$ cat src/rtl/regression_mac_sequencer_if.sv
// Operand/result handshake bundle for regression_mac_sequencer.
// master: operand source + result consumer side (drives operands and out_ready).
// slave : the sequencer itself (drives in_ready, result, status).
//   in_valid/in_ready  operand set handshake, c0 (ACC_W), c1..c3 and f0..f2 (DATA_W)
//   out_valid/out_ready result handshake, y (ACC_W), ovf, busy
interface regression_mac_sequencer_if #(
   parameter int DATA_W = 16,
   parameter int ACC_W  = 32
);
   logic              in_valid;
   logic              in_ready;
   logic [ACC_W-1:0]  c0;
   logic [DATA_W-1:0] c1;
   logic [DATA_W-1:0] c2;
   logic [DATA_W-1:0] c3;
   logic [DATA_W-1:0] f0;
   logic [DATA_W-1:0] f1;
   logic [DATA_W-1:0] f2;
   logic              out_valid;
   logic              out_ready;
   logic [ACC_W-1:0]  y;
   logic              ovf;
   logic              busy;

   modport master (
      output in_valid, c0, c1, c2, c3, f0, f1, f2, out_ready,
      input  in_ready, out_valid, y, ovf, busy
   );

   modport slave (
      input  in_valid, c0, c1, c2, c3, f0, f1, f2, out_ready,
      output in_ready, out_valid, y, ovf, busy
   );
endinterface

$ cat src/rtl/regression_mac_sequencer.sv
// Purpose : y = c0 + c1*f0 + c2*f1 + c3*f2 with one shared multiplier and accumulator.
// Latency : out_valid rises 4 cycles after the accepting cycle; one result per 5 cycles.
// Backpres: in_ready low while busy; result held in DONE until out_ready.
//
// Ports:
//   clk  rising-edge clock
//   rst  asynchronous active-high reset
//   bus  regression_mac_sequencer_if.slave (operands in, y/ovf/busy out)
// Parameters: DATA_W (c1..c3, f0..f2 width), ACC_W (c0/acc/y width, ACC_W >= 2*DATA_W).
// Build option: define REG_SAT_EN to clamp the accumulator at all-ones on carry-out
// instead of wrapping modulo 2^ACC_W. ovf is set on any carry-out in both builds.
module regression_mac_sequencer #(
   parameter int DATA_W = 16,
   parameter int ACC_W  = 32
) (
   input  logic                         clk,
   input  logic                         rst,
   regression_mac_sequencer_if.slave    bus
);

   localparam logic [1:0] S_IDLE = 2'd0;
   localparam logic [1:0] S_MAC  = 2'd1;
   localparam logic [1:0] S_DONE = 2'd2;

   // Operands captured at accept; the live bus is never looked at again until IDLE.
   typedef struct packed {
      logic [DATA_W-1:0] c1;
      logic [DATA_W-1:0] c2;
      logic [DATA_W-1:0] c3;
      logic [DATA_W-1:0] f0;
      logic [DATA_W-1:0] f1;
      logic [DATA_W-1:0] f2;
   } ops_t;

   logic [1:0]          state;
   logic [1:0]          idx;
   ops_t                ops;
   logic [ACC_W-1:0]    acc;
   logic [ACC_W-1:0]    y_q;
   logic                ovf_q;

   logic                accept;
   logic                last_term;
   logic [DATA_W-1:0]   mul_a;
   logic [DATA_W-1:0]   mul_b;
   logic [2*DATA_W-1:0] prod;
   logic [ACC_W:0]      sum;
   logic [ACC_W-1:0]    acc_next;

   assign accept    = (state == S_IDLE) && bus.in_valid;
   assign last_term = (idx == 2'd2);

   // Term select: idx 0 -> c1*f0, 1 -> c2*f1, 2 -> c3*f2.
   always_comb begin
      mul_a = ops.c1;
      mul_b = ops.f0;
      case (idx)
         2'd1: begin
            mul_a = ops.c2;
            mul_b = ops.f1;
         end
         2'd2: begin
            mul_a = ops.c3;
            mul_b = ops.f2;
         end
         default: begin
            mul_a = ops.c1;
            mul_b = ops.f0;
         end
      endcase
   end

   // Full-width product, zero-extended into the accumulator; the extra sum bit is the carry.
   assign prod = {{DATA_W{1'b0}}, mul_a} * {{DATA_W{1'b0}}, mul_b};
   assign sum  = {1'b0, acc} + {1'b0, ACC_W'(prod)};

`ifdef REG_SAT_EN
   // Once clamped, every later non-zero term carries again, so the clamp holds by itself.
   assign acc_next = sum[ACC_W] ? {ACC_W{1'b1}} : sum[ACC_W-1:0];
`else
   assign acc_next = sum[ACC_W-1:0];
`endif

   always_ff @(posedge clk or posedge rst) begin
      if (rst) begin
         state <= S_IDLE;
         idx   <= 2'd0;
         ops   <= '0;
         acc   <= '0;
         y_q   <= '0;
         ovf_q <= 1'b0;
      end else begin
         case (state)
            S_IDLE: begin
               if (accept) begin
                  ops.c1 <= bus.c1;
                  ops.c2 <= bus.c2;
                  ops.c3 <= bus.c3;
                  ops.f0 <= bus.f0;
                  ops.f1 <= bus.f1;
                  ops.f2 <= bus.f2;
                  acc    <= bus.c0;
                  ovf_q  <= 1'b0;
                  idx    <= 2'd0;
                  state  <= S_MAC;
               end
            end
            S_MAC: begin
               acc <= acc_next;
               if (sum[ACC_W]) begin
                  ovf_q <= 1'b1;
               end
               if (last_term) begin
                  // y is a separate register so it survives the next accept reloading acc.
                  y_q   <= acc_next;
                  idx   <= 2'd0;
                  state <= S_DONE;
               end else begin
                  idx <= idx + 2'd1;
               end
            end
            S_DONE: begin
               if (bus.out_ready) begin
                  state <= S_IDLE;
               end
            end
            default: begin
               state <= S_IDLE;
               idx   <= 2'd0;
            end
         endcase
      end
   end

   assign bus.in_ready  = (state == S_IDLE);
   assign bus.out_valid = (state == S_DONE);
   assign bus.busy      = (state != S_IDLE);
   assign bus.y         = y_q;
   assign bus.ovf       = ovf_q;

endmodule

$ cat src/flat_wrapper.sv
// flat-port wrapper written by rule: the top's interface ports become plain ports
module regression_mac_sequencer_flat 
#(
   parameter int DATA_W = 16,
   parameter int ACC_W  = 32
)
  (clk, rst, bus_in_valid, bus_c0, bus_c1, bus_c2, bus_c3, bus_f0, bus_f1, bus_f2, bus_out_ready, bus_in_ready, bus_out_valid, bus_y, bus_ovf, bus_busy);
  regression_mac_sequencer_if #(.DATA_W(DATA_W), .ACC_W(ACC_W)) bus_i ();
  input  logic clk;
  input  logic rst;
  input wire logic [$bits(bus_i.in_valid)-1:0] bus_in_valid;
  input wire logic [$bits(bus_i.c0)-1:0] bus_c0;
  input wire logic [$bits(bus_i.c1)-1:0] bus_c1;
  input wire logic [$bits(bus_i.c2)-1:0] bus_c2;
  input wire logic [$bits(bus_i.c3)-1:0] bus_c3;
  input wire logic [$bits(bus_i.f0)-1:0] bus_f0;
  input wire logic [$bits(bus_i.f1)-1:0] bus_f1;
  input wire logic [$bits(bus_i.f2)-1:0] bus_f2;
  input wire logic [$bits(bus_i.out_ready)-1:0] bus_out_ready;
  output wire logic [$bits(bus_i.in_ready)-1:0] bus_in_ready;
  output wire logic [$bits(bus_i.out_valid)-1:0] bus_out_valid;
  output wire logic [$bits(bus_i.y)-1:0] bus_y;
  output wire logic [$bits(bus_i.ovf)-1:0] bus_ovf;
  output wire logic [$bits(bus_i.busy)-1:0] bus_busy;
  assign bus_i.in_valid = bus_in_valid;
  assign bus_i.c0 = bus_c0;
  assign bus_i.c1 = bus_c1;
  assign bus_i.c2 = bus_c2;
  assign bus_i.c3 = bus_c3;
  assign bus_i.f0 = bus_f0;
  assign bus_i.f1 = bus_f1;
  assign bus_i.f2 = bus_f2;
  assign bus_i.out_ready = bus_out_ready;
  assign bus_in_ready = bus_i.in_ready;
  assign bus_out_valid = bus_i.out_valid;
  assign bus_y = bus_i.y;
  assign bus_ovf = bus_i.ovf;
  assign bus_busy = bus_i.busy;
  regression_mac_sequencer #(.DATA_W(DATA_W), .ACC_W(ACC_W)) u_core (.clk(clk), .rst(rst), .bus(bus_i));
endmodule
$ cat config.mk
export PLATFORM = asap7
export DESIGN_NAME = regression_mac_sequencer_flat
export DESIGN_NICKNAME = d
export VERILOG_FILES = /design/src/rtl/regression_mac_sequencer_if.sv /design/src/rtl/regression_mac_sequencer.sv /design/src/flat_wrapper.sv
export SDC_FILE = /design/constraint.sdc
export NUM_CORES = 1
export LEC_CHECK = 0
export BUFFER_PORTS_ARGS = -buffer_cell BUFx2_ASAP7_75t_R
export CORE_MARGIN = 1
export CORE_UTILIZATION = 60
export CORNER = TC
export CTS_CLUSTER_DIAMETER = 50
export DETAILED_ROUTE_END_ITERATION = 8
export PLACE_DENSITY = 0.88
export SETUP_SLACK_MARGIN = 30.0
export SLEW_MARGIN = 20
export SYNTH_ARGS = -nofsm -noshare
export SYNTH_HDL_FRONTEND = slang
export SYNTH_SLANG_ARGS = --single-unit
$ cat constraint.sdc
# times in ps, capacitances in fF
create_clock -name clk -period 1880 [get_ports clk]
set_clock_uncertainty 10 [all_clocks]
set_input_delay 376 -clock clk [delete_from_list [all_inputs] [get_ports clk]]
set_output_delay 376 -clock clk [all_outputs]
set_load 2 [all_outputs]
==> results of run 1 <==
==> placed cells by master (no fill, tap or decap), drive strengths merged, types with 21 or more instances in the layout <==
cell	n
FA	219
DFFASRHQN	165
INV	378
NOR2	59
OA21	161
BUF	202
OR3	21
AO21	116
OR2	47
XOR2	59
AND3	22
XNOR2	66
NAND2	244
MAJ	32
AND2	199
TIEHI	165
OA211	57
==> worst paths after layout <==
kind                       slack, ps          start             end  cells past startpoint
min in group asynchronous        271            rst  u_core.ops[11]                      2
hold reg to reg                   51  u_core.acc[2]   u_core.acc[2]                      1
setup reg to reg                 688  u_core.idx[1]  u_core.bus.ovf                     23
max in group asynchronous       1445            rst   u_core.idx[1]                      3
setup / recovery                 688  u_core.idx[1]  u_core.bus.ovf                     23
hold / removal                    51  u_core.acc[2]   u_core.acc[2]                      1
==> layer usage <==
| metal | wire length, um | share of wire | global-route usage | vias to the layer above |
|---|---|---|---|---|
| M1 | - | - | - | 6149 |
| M2 | 1720 | 0.31 | 0.320 | 9883 |
| M3 | 2670 | 0.49 | 0.261 | 1681 |
| M4 | 966 | 0.18 | 0.0567 | 123 |
| M5 | 104 | 0.019 | 0.0258 | 14 |
| M6 | 16 | 0.0029 | 0.00208 | 0 |
| M7 | 0 | 0 | 0 | - |
==> metrics by stage <==
step	cells	hold slack, ps
3_5_place_dp	2412	49.5
3_3_place_gp	2412	48.2
2_1_floorplan	2201	46.0
5_1_grt	2448	51.7
6_report	2448	50.7
4_1_cts	2444	50.0
==> registers in the layout, indices dropped and copies added (netlist names) <==
| signal | count |
|---|---|
| u_core.ops | 96 |
| u_core.acc | 32 |
| u_core.bus.y | 32 |
| u_core.idx | 2 |
| u_core.state | 2 |
| u_core.bus.ovf | 1 |
==> synthesized netlist by cell type (all sizes together) (47+ instances only) <==
cell type / instances / share of area
AND2: 199 / 0.068
AO21: 116 / 0.040
BUF: 115 / 0.035
DFFASRHQN: 165 / 0.25
FA: 219 / 0.18
INV: 369 / 0.064
NAND2: 244 / 0.084
NOR2: 59 / 0.020
OA21: 161 / 0.065
OA211: 57 / 0.026
OR2: 47 / 0.016
XNOR2: 66 / 0.042
XOR2: 59 / 0.037
==> cell families after synthesis <==
kind of cell               Yosys count
and+or+nand+nor                    601
buffers and inverters              484
xor gates and xnor gates           125
DFF                                165
adders and majority gates          251
other                                1
AOI/OAI and AO/OA                  410
==> final cells by class <==
cell class,count,area [um2]
Multi-Input combinational cell,1387,166
Fill cell,2024,138
Sequential cell,165,62.5
Inverter,369,16.2
Timing Repair Buffer,180,14.9
Tie cell,165,7.22
Tap cell,150,4.37
Clock buffer,22,4.10
Clock inverter,10,1.28
==> impl_metrics.env, run 1 <==
export IMPL_worstPathRequired_ps=1940
export IMPL_synthArstFlopShare=1.00
export IMPL_rsz0062_at_grt="false"
export IMPL_fin_crit_ps=1192
export IMPL_synth_warnings=1
export IMPL_cts_sinks=165
export IMPL_die_y_um=22.6
export IMPL_cp_max_fo=38
export IMPL_grt_pass1_wl_um=8760
export IMPL_hold_class="flip-flop to flip-flop"
export IMPL_ant_nets=0
export IMPL_cts_hold_buf=0
export IMPL_n_antenna_cell=0
export IMPL_via_per_inst=7.29
export IMPL_grt_pass1_vias=17000
export IMPL_ctsHtreeMaxLevel=4
export IMPL_drive_above_1_share=0.373
export IMPL_critPathMostFrequentCell="FAx1"
export IMPL_synth_ff_type="DFFASRHQNx1"
export IMPL_crit_arrival_ps=1252
export IMPL_final_area_um2=277
export IMPL_fin_nets=2636
export IMPL_dp_slack_ps=710
export IMPL_syn_to_final_growth_pct=8.99
export IMPL_dp_hpwl_um=4360
export IMPL_synth_simple_area_share=0.209
export IMPL_cts_root_buf="BUFx4"
export IMPL_synth_comb_area_leader="simple AND/OR/NAND/NOR gates"
export IMPL_relSlewSlack=0.236
export IMPL_setup_worst_path_start_class="flip-flop"
export IMPL_synth_adder_area_share=0.192
export IMPL_port_buffers=167
export IMPL_setup_tns_ps=0
export IMPL_cts_resized=0
export IMPL_drtIter0Drc=558
export IMPL_cts_tree="done"
export IMPL_ys_seq_area_frac=0.246
export IMPL_ys_seq_elements=165
export IMPL_worst_slack_ps=688
export IMPL_grt_max_degree=158
export IMPL_routedWlPerCell_um=2.24
export IMPL_tightest_slew_ps=244
export IMPL_die_x_um=22.6
export IMPL_maxCapViolations=0
export IMPL_dr_total_vias=17900
export IMPL_period_share=0.634
export IMPL_clock_latency_ps=104
export IMPL_grtUsageTotal=0.135
export IMPL_synthesis_area_per_instance_um2=0.125
export IMPL_coreArea_um2=416
export IMPL_syn_inst=2037
export IMPL_path_clk_slew_ps=18
export IMPL_overflow=0
export IMPL_drc=0
export IMPL_dieArea_um2=510
export IMPL_slowest_stage="FAx1"
export IMPL_outcome="finished clean"
export IMPL_routabilityCongestion=0.632
export IMPL_routed_wl_um=5480
export IMPL_netlist_cell_type_count=47
export IMPL_fin_util=0.667
export IMPL_cts_buffers=17
export IMPL_rows=75
export IMPL_syn_area_um2=254
export IMPL_hold_viol_final=0
export IMPL_synth_xor_area_frac=0.0793
export IMPL_fmax_ghz=0.839
export IMPL_cp_slowest_stage_delay_ps=93
export IMPL_dpl_cell_area_um2=270
export IMPL_critPathTopFamily="adder cells"
export IMPL_crit_path_cell_trace="BUFx3, INVx2, OA211x2, AO21x1, NAND2x1, FAx1, FAx1, INVx1, FAx1, INVx1, FAx1, FAx1, FAx1, XOR2x2, AND2x2, INVx1, OA21x2, OR3x1, OA211x2, OA31x2, OR3x1, OA211x2, NOR2x1"
export IMPL_synth_compound_area_frac=0.174
export IMPL_crit_path_end_kind="flip-flop"
export IMPL_clk_path_buf_depth=2
export IMPL_crit_buf_inv=5
export IMPL_setup_viol_count_final=0
export IMPL_maxSlewViolCount=0
export IMPL_crit_type="flip-flop to flip-flop"
export IMPL_start_util=0.612
export IMPL_drtPass1Iterations=4
export IMPL_cts_setup_buffers=0
export IMPL_pin_count=168
Power of run 1 is not shown: default switching activity piles up to over one toggle a cycle in this logic, so the estimate is an artifact.
==> run 2: changes to the inputs <==
--- a/config.mk
+++ b/config.mk
@@ -7,11 +7,11 @@
 export LEC_CHECK = 0
 export BUFFER_PORTS_ARGS = -buffer_cell BUFx2_ASAP7_75t_R
 export CORE_MARGIN = 1
-export CORE_UTILIZATION = 60
+export CORE_UTILIZATION = 56
 export CORNER = TC
 export CTS_CLUSTER_DIAMETER = 50
 export DETAILED_ROUTE_END_ITERATION = 8
-export PLACE_DENSITY = 0.88
+export PLACE_DENSITY = 0.86
 export SETUP_SLACK_MARGIN = 30.0
 export SLEW_MARGIN = 20
 export SYNTH_ARGS = -nofsm -noshare
==> constraint.sdc (replaced) <==
# times in ps, capacitances in fF
create_clock -name clk -period 1000 [get_ports clk]
set_clock_uncertainty 10 [all_clocks]
set_input_delay 200 -clock clk [delete_from_list [all_inputs] [get_ports clk]]
set_output_delay 200 -clock clk [all_outputs]
set_load 2 [all_outputs]
==> run 2 against run 1 <==
Against the previous run: sequential cell count stayed put; core utilization hardly changed; largest cell class unchanged; hold slack worse by 1.4 ps; highest routed layer unchanged.
==> impl_metrics.env, run 2 (synthesis results as in run 1) <==
export IMPL_path_clk_slew_ps=15
export IMPL_hold_viol_final=0
export IMPL_hold_class="flip-flop to flip-flop"
export IMPL_layoutNonFillerInstCount=2623
export IMPL_whs_ps=49.4
export IMPL_port_buffers=167
export IMPL_ant_nets=0
export IMPL_setup_worst_path_start_class="flip-flop"
export IMPL_drive_above_1_share=0.434
export IMPL_route_m4_wl_um=1020
export IMPL_fmax_ghz=1.00
export IMPL_largest_reg_flops=96
export IMPL_crit_arrival_ps=1056
export IMPL_wl_m3_um=3130
export IMPL_drtPass1Iterations=4
export IMPL_start_util=0.567
export IMPL_rsz0062_at_grt="true"
export IMPL_relSlewSlack=0.259
export IMPL_grtUsageTotal=0.137
export IMPL_outcome="finished clean"
export IMPL_setup_tns_ps=0
export IMPL_placedCellCount=2465
export IMPL_num_fill_cells=1916
export IMPL_cts_sinks=165
export IMPL_worstPathRequired_ps=1056
export IMPL_n_antenna_cell=0
export IMPL_regMostFlops="u_core.ops"
export IMPL_cp_slowest_stage_delay_ps=82
export IMPL_dieArea_um2=543
export IMPL_dp_hpwl_um=4560
export IMPL_cts_buffers=17
export IMPL_drtIter0Drc=604
export IMPL_maxCapViolations=0
export IMPL_setup_viol_count_final=0
export IMPL_register_area_um2=62.5
export IMPL_grt_max_degree=164
export IMPL_routedWlPerCell_um=2.36
export IMPL_die_x_um=23.3
export IMPL_period_share=1.00
export IMPL_cts_root_buf="BUFx8"
export IMPL_crit_type="flip-flop to flip-flop"
export IMPL_crit_path_end_kind="flip-flop"
export IMPL_routabilityCongestion=0.601
export IMPL_ctsHtreeMaxLevel=4
export IMPL_cts_hold_buf=0
export IMPL_grt_pass1_vias=17600
export IMPL_pin_count=168
export IMPL_critPathTopFamily="adder cells"
export IMPL_dpl_cell_area_um2=276
export IMPL_via_per_inst=7.32
export IMPL_drc=0
export IMPL_critPathMostFrequentCell="FAx1"
export IMPL_rows=78
export IMPL_tightest_slew_ps=237
export IMPL_routed_wl_um=6190
export IMPL_cp_max_fo=6
export IMPL_clock_latency_ps=105
export IMPL_crit_buf_inv=10
export IMPL_final_area_um2=299
export IMPL_dr_total_vias=19200
export IMPL_syn_to_final_growth_pct=17.5
export IMPL_fin_crit_ps=1000
export IMPL_slowest_stage="FAx1"
export IMPL_most_common_layout_cells="INVx1, NAND2x1, FAx1"
export IMPL_clk_path_buf_depth=2
export IMPL_die_y_um=23.3
export IMPL_grt_pass1_wl_um=9360
export IMPL_multi_input_area_um2=169
export IMPL_final_common_cell="INVx1"
export IMPL_m2_length_um=1870
export IMPL_coreArea_um2=448
export IMPL_fin_nets=2805
export IMPL_overflow=0
export IMPL_cts_tree="done"
export IMPL_maxSlewViolCount=0
run 2: cell types whose count changed in the layout (fill, tap and decap cells not counted), sizes merged:
cell  change
INV       -1
BUF     +166
AO21      +4
run 2: path summary, 6_finish.rpt:
path,start,endpoint,slack (ps),cells past startpoint
setup / recovery,u_core.idx[0],u_core.bus.y[31],0.4,29
hold / removal,u_core.acc[2],u_core.acc[2],49,1
setup reg to reg,u_core.idx[0],u_core.bus.y[31],0.4,29
hold reg to reg,u_core.acc[2],u_core.acc[2],49,1
max in group asynchronous,rst,u_core.ops[83],688,4
min in group asynchronous,rst,u_core.acc[26],116,2
run 2: metrics by stage:
step / utilization / setup WS, ps
2_1_floorplan: - / -50.8
3_3_place_gp: 0.615 / -18.3
3_5_place_dp: 0.615 / -34.8
4_1_cts: 0.652 / 22.5
5_1_grt: 0.667 / -25.3
6_report: 0.667 / 0.437
run 2: layout make-up:
type / count / share of cell area
Clock buffer: 23 / 0.0200
Clock inverter: 9 / 0.00351
Inverter: 369 / 0.0545
Multi-Input combinational cell: 1391 / 0.567
Sequential cell: 165 / 0.209
Tap cell: 156 / 0.0152
Tie cell: 165 / 0.0242
Timing Repair Buffer: 345 / 0.106
run 2: timing repair:
item,in CTS,in global routing
gates resized for setup,55,34
pin swaps,72,75
cloned,9,2
setup buffers,71,40
endpoints found under the setup margin,38,40
run 2: layer usage:
layer  share of wire  global-route usage
M7                 0                   0
M6           0.00065                   0
M5             0.026              0.0254
M4              0.16              0.0474
M3              0.51               0.278
M2              0.30               0.320
Power of run 2 is left out for the same reason.
==> run 3: changes to the inputs <==
--- a/config.mk
+++ b/config.mk
@@ -11,8 +11,9 @@
 export CORNER = TC
 export CTS_CLUSTER_DIAMETER = 50
 export DETAILED_ROUTE_END_ITERATION = 8
+export HOLD_SLACK_MARGIN = 15.0
 export PLACE_DENSITY = 0.86
-export SETUP_SLACK_MARGIN = 30.0
+export SETUP_SLACK_MARGIN = 10.0
 export SLEW_MARGIN = 20
 export SYNTH_ARGS = -nofsm -noshare
 export SYNTH_HDL_FRONTEND = slang
==> run 3 against run 2 <==
Against the previous run: the flow now finishes with violations (negative setup slack); first-iteration DRC count shrank 7.5%; sequential share of layout area is 0.18 points higher; clock-buffer cell count down 2; cell count shrank 1.1%; register-to-register slack worse by 25 ps; cell area fell by 0.86%; non-clock buffer count decreased by 27; sequential cell count unchanged.
==> impl_metrics.env, run 3 (synthesis results as in run 1) <==
export IMPL_hp_start="u_core.acc[2]"
export IMPL_largest_reg_flops=96
export IMPL_coreArea_um2=448
export IMPL_hold_class="flip-flop to flip-flop"
export IMPL_grt_pass1_wl_um=9320
export IMPL_worst_slack_ps=-24.2
export IMPL_drtPass1Iterations=6
export IMPL_overflow=0
export IMPL_drc=0
export IMPL_relSlewSlack=0.261
export IMPL_cts_hold_buf=0
export IMPL_start_util=0.567
export IMPL_port_buffers=167
export IMPL_cts_root_buf="BUFx8"
export IMPL_rr_startpoint="u_core.idx[0]"
export IMPL_routedWlPerCell_um=2.33
export IMPL_grt_max_degree=164
export IMPL_critPathMostFrequentCell="FAx1"
export IMPL_setup_tns_ps=-118
export IMPL_rows=78
export IMPL_via_per_inst=7.29
export IMPL_dr_total_vias=18900
export IMPL_placedCellCount=2473
export IMPL_slowest_stage="FAx1"
export IMPL_worstPathRequired_ps=1052
export IMPL_grt_pass1_vias=17800
export IMPL_grtUsageTotal=0.135
export IMPL_layoutNonFillerInstCount=2594
export IMPL_die_x_um=23.3
export IMPL_dp_hpwl_um=4550
export IMPL_tightest_slew_ps=237
export IMPL_outcome="finished, violations left"
export IMPL_pin_count=168
export IMPL_routed_wl_um=6050
export IMPL_period_share=1.02
export IMPL_fin_crit_ps=1024
export IMPL_regMostFlops="u_core.ops"
export IMPL_cts_tree="done"
export IMPL_maxCapViolations=0
export IMPL_rsz0062_at_grt="true"
export IMPL_fin_nets=2776
export IMPL_cp_max_fo=6
export IMPL_fmax_ghz=0.976
export IMPL_die_y_um=23.3
export IMPL_clk_path_buf_depth=2
export IMPL_rr_endpoint="u_core.bus.ovf"
export IMPL_dpl_cell_area_um2=276
export IMPL_ant_nets=0
export IMPL_routabilityCongestion=0.604
export IMPL_crit_arrival_ps=1076
export IMPL_holdPathStages=1
export IMPL_syn_to_final_growth_pct=16.5
export IMPL_reg2reg_depth=29
export IMPL_setup_worst_path_start_class="flip-flop"
export IMPL_final_common_cell="INVx1"
export IMPL_maxSlewViolCount=0
export IMPL_dieArea_um2=543
export IMPL_reg2reg_slack_ps=-24
export IMPL_drtIter0Drc=559
export IMPL_hold_viol_final=0
export IMPL_n_antenna_cell=0
export IMPL_hold_end="u_core.acc[2]"
export IMPL_crit_path_end_kind="flip-flop"
export IMPL_cts_buffers=17
export IMPL_cp_slowest_stage_delay_ps=85
export IMPL_most_common_layout_cells="INVx1, NAND2x1, FAx1"
export IMPL_path_clk_slew_ps=14
export IMPL_ctsHtreeMaxLevel=4
export IMPL_violations="negative setup slack"
export IMPL_setup_viol_count_final=13
export IMPL_crit_type="flip-flop to flip-flop"
export IMPL_cts_sinks=165
export IMPL_clock_latency_ps=86
export IMPL_final_area_um2=296
export IMPL_drive_above_1_share=0.424
export IMPL_num_fill_cells=1951
run 3: cell types whose count changed in the layout (fill, tap and decap cells not counted), moves of 3 or more:
cell / change
BUFx3: -27
AND2x2: +6
AND2x4: -6
NAND2x1: +6
NAND2x2: -6
BUFx6f: -5
AO21x2: -4
BUFx2: -3
BUFx4: +3
OR2x2: +3
run 3: what timing repair did:
item	in CTS	in global routing
cloned	6	2
pin swaps	64	27
gates resized for setup	56	19
setup endpoints to repair	31	30
setup buffers	52	26
run 3: cell type report:
type	count	area, um2	area share
multi-input cells	1388	168	0.568
inverters	369	16.3	0.0550
tie cells	165	7.22	0.0244
well taps	156	4.55	0.0154
clock inverters	11	1.92	0.00650
repair buffers	318	29.5	0.0995
clock buffers	21	5.83	0.0197
flip-flops and latches	165	62.5	0.211
repair inverters	1	0.0875	0.000295
run 3: metal layers:
layer | wire length (um) | global-route usage | up-vias
M1 | - | - | 6433
M2 | 1810 | 0.308 | 10600
M3 | 3130 | 0.279 | 1718
M4 | 966 | 0.0509 | 135
M5 | 138 | 0.0255 | 4
M6 | 5 | 0 | 0
M7 | 0 | 0 | -
run 3: worst max-delay path by stage:
| stage | start | to | slack (ps) | cells after the start |
|---|---|---|---|---|
| 2_1_floorplan | u_core.idx[0] | u_core.acc[27] | -51 | 31 |
| 3_3_place_gp | u_core.idx[0] | u_core.bus.ovf | -9 | 25 |
| 3_5_place_dp | u_core.idx[0] | u_core.acc[27] | -36 | 23 |
| 4_1_cts | u_core.idx[0] | u_core.acc[27] | 7 | 25 |
| 5_1_grt | u_core.idx[0] | u_core.bus.ovf | -41 | 27 |
| 6_report | u_core.idx[0] | u_core.bus.ovf | -24 | 29 |
run 3: critical path: cells and delay by family, from the launching register on:
| kind | cells | cell delay [ps] |
|---|---|---|
| and+or+nand+nor | 6 | 139 |
| AOI/OAI and AO/OA | 6 | 194 |
| adders and majority gates | 7 | 347 |
| buffers and inverters | 10 | 234 |
| DFF | 1 | 71 |
run 3: stage by stage:
| stage | setup WS, ps | hold slack, ps | utilization |
|---|---|---|---|
| 6_report | -24.2 | 48.6 | 0.661 |
| 5_1_grt | -41.4 | 51.2 | 0.661 |
| 4_1_cts | 7.02 | 48.4 | 0.652 |
| 3_5_place_dp | -35.8 | 48.6 | 0.617 |
| 3_3_place_gp | -9.39 | 48.6 | 0.617 |
| 2_1_floorplan | -50.8 | 46.0 | - |
Power of run 3 is left out for the same reason.
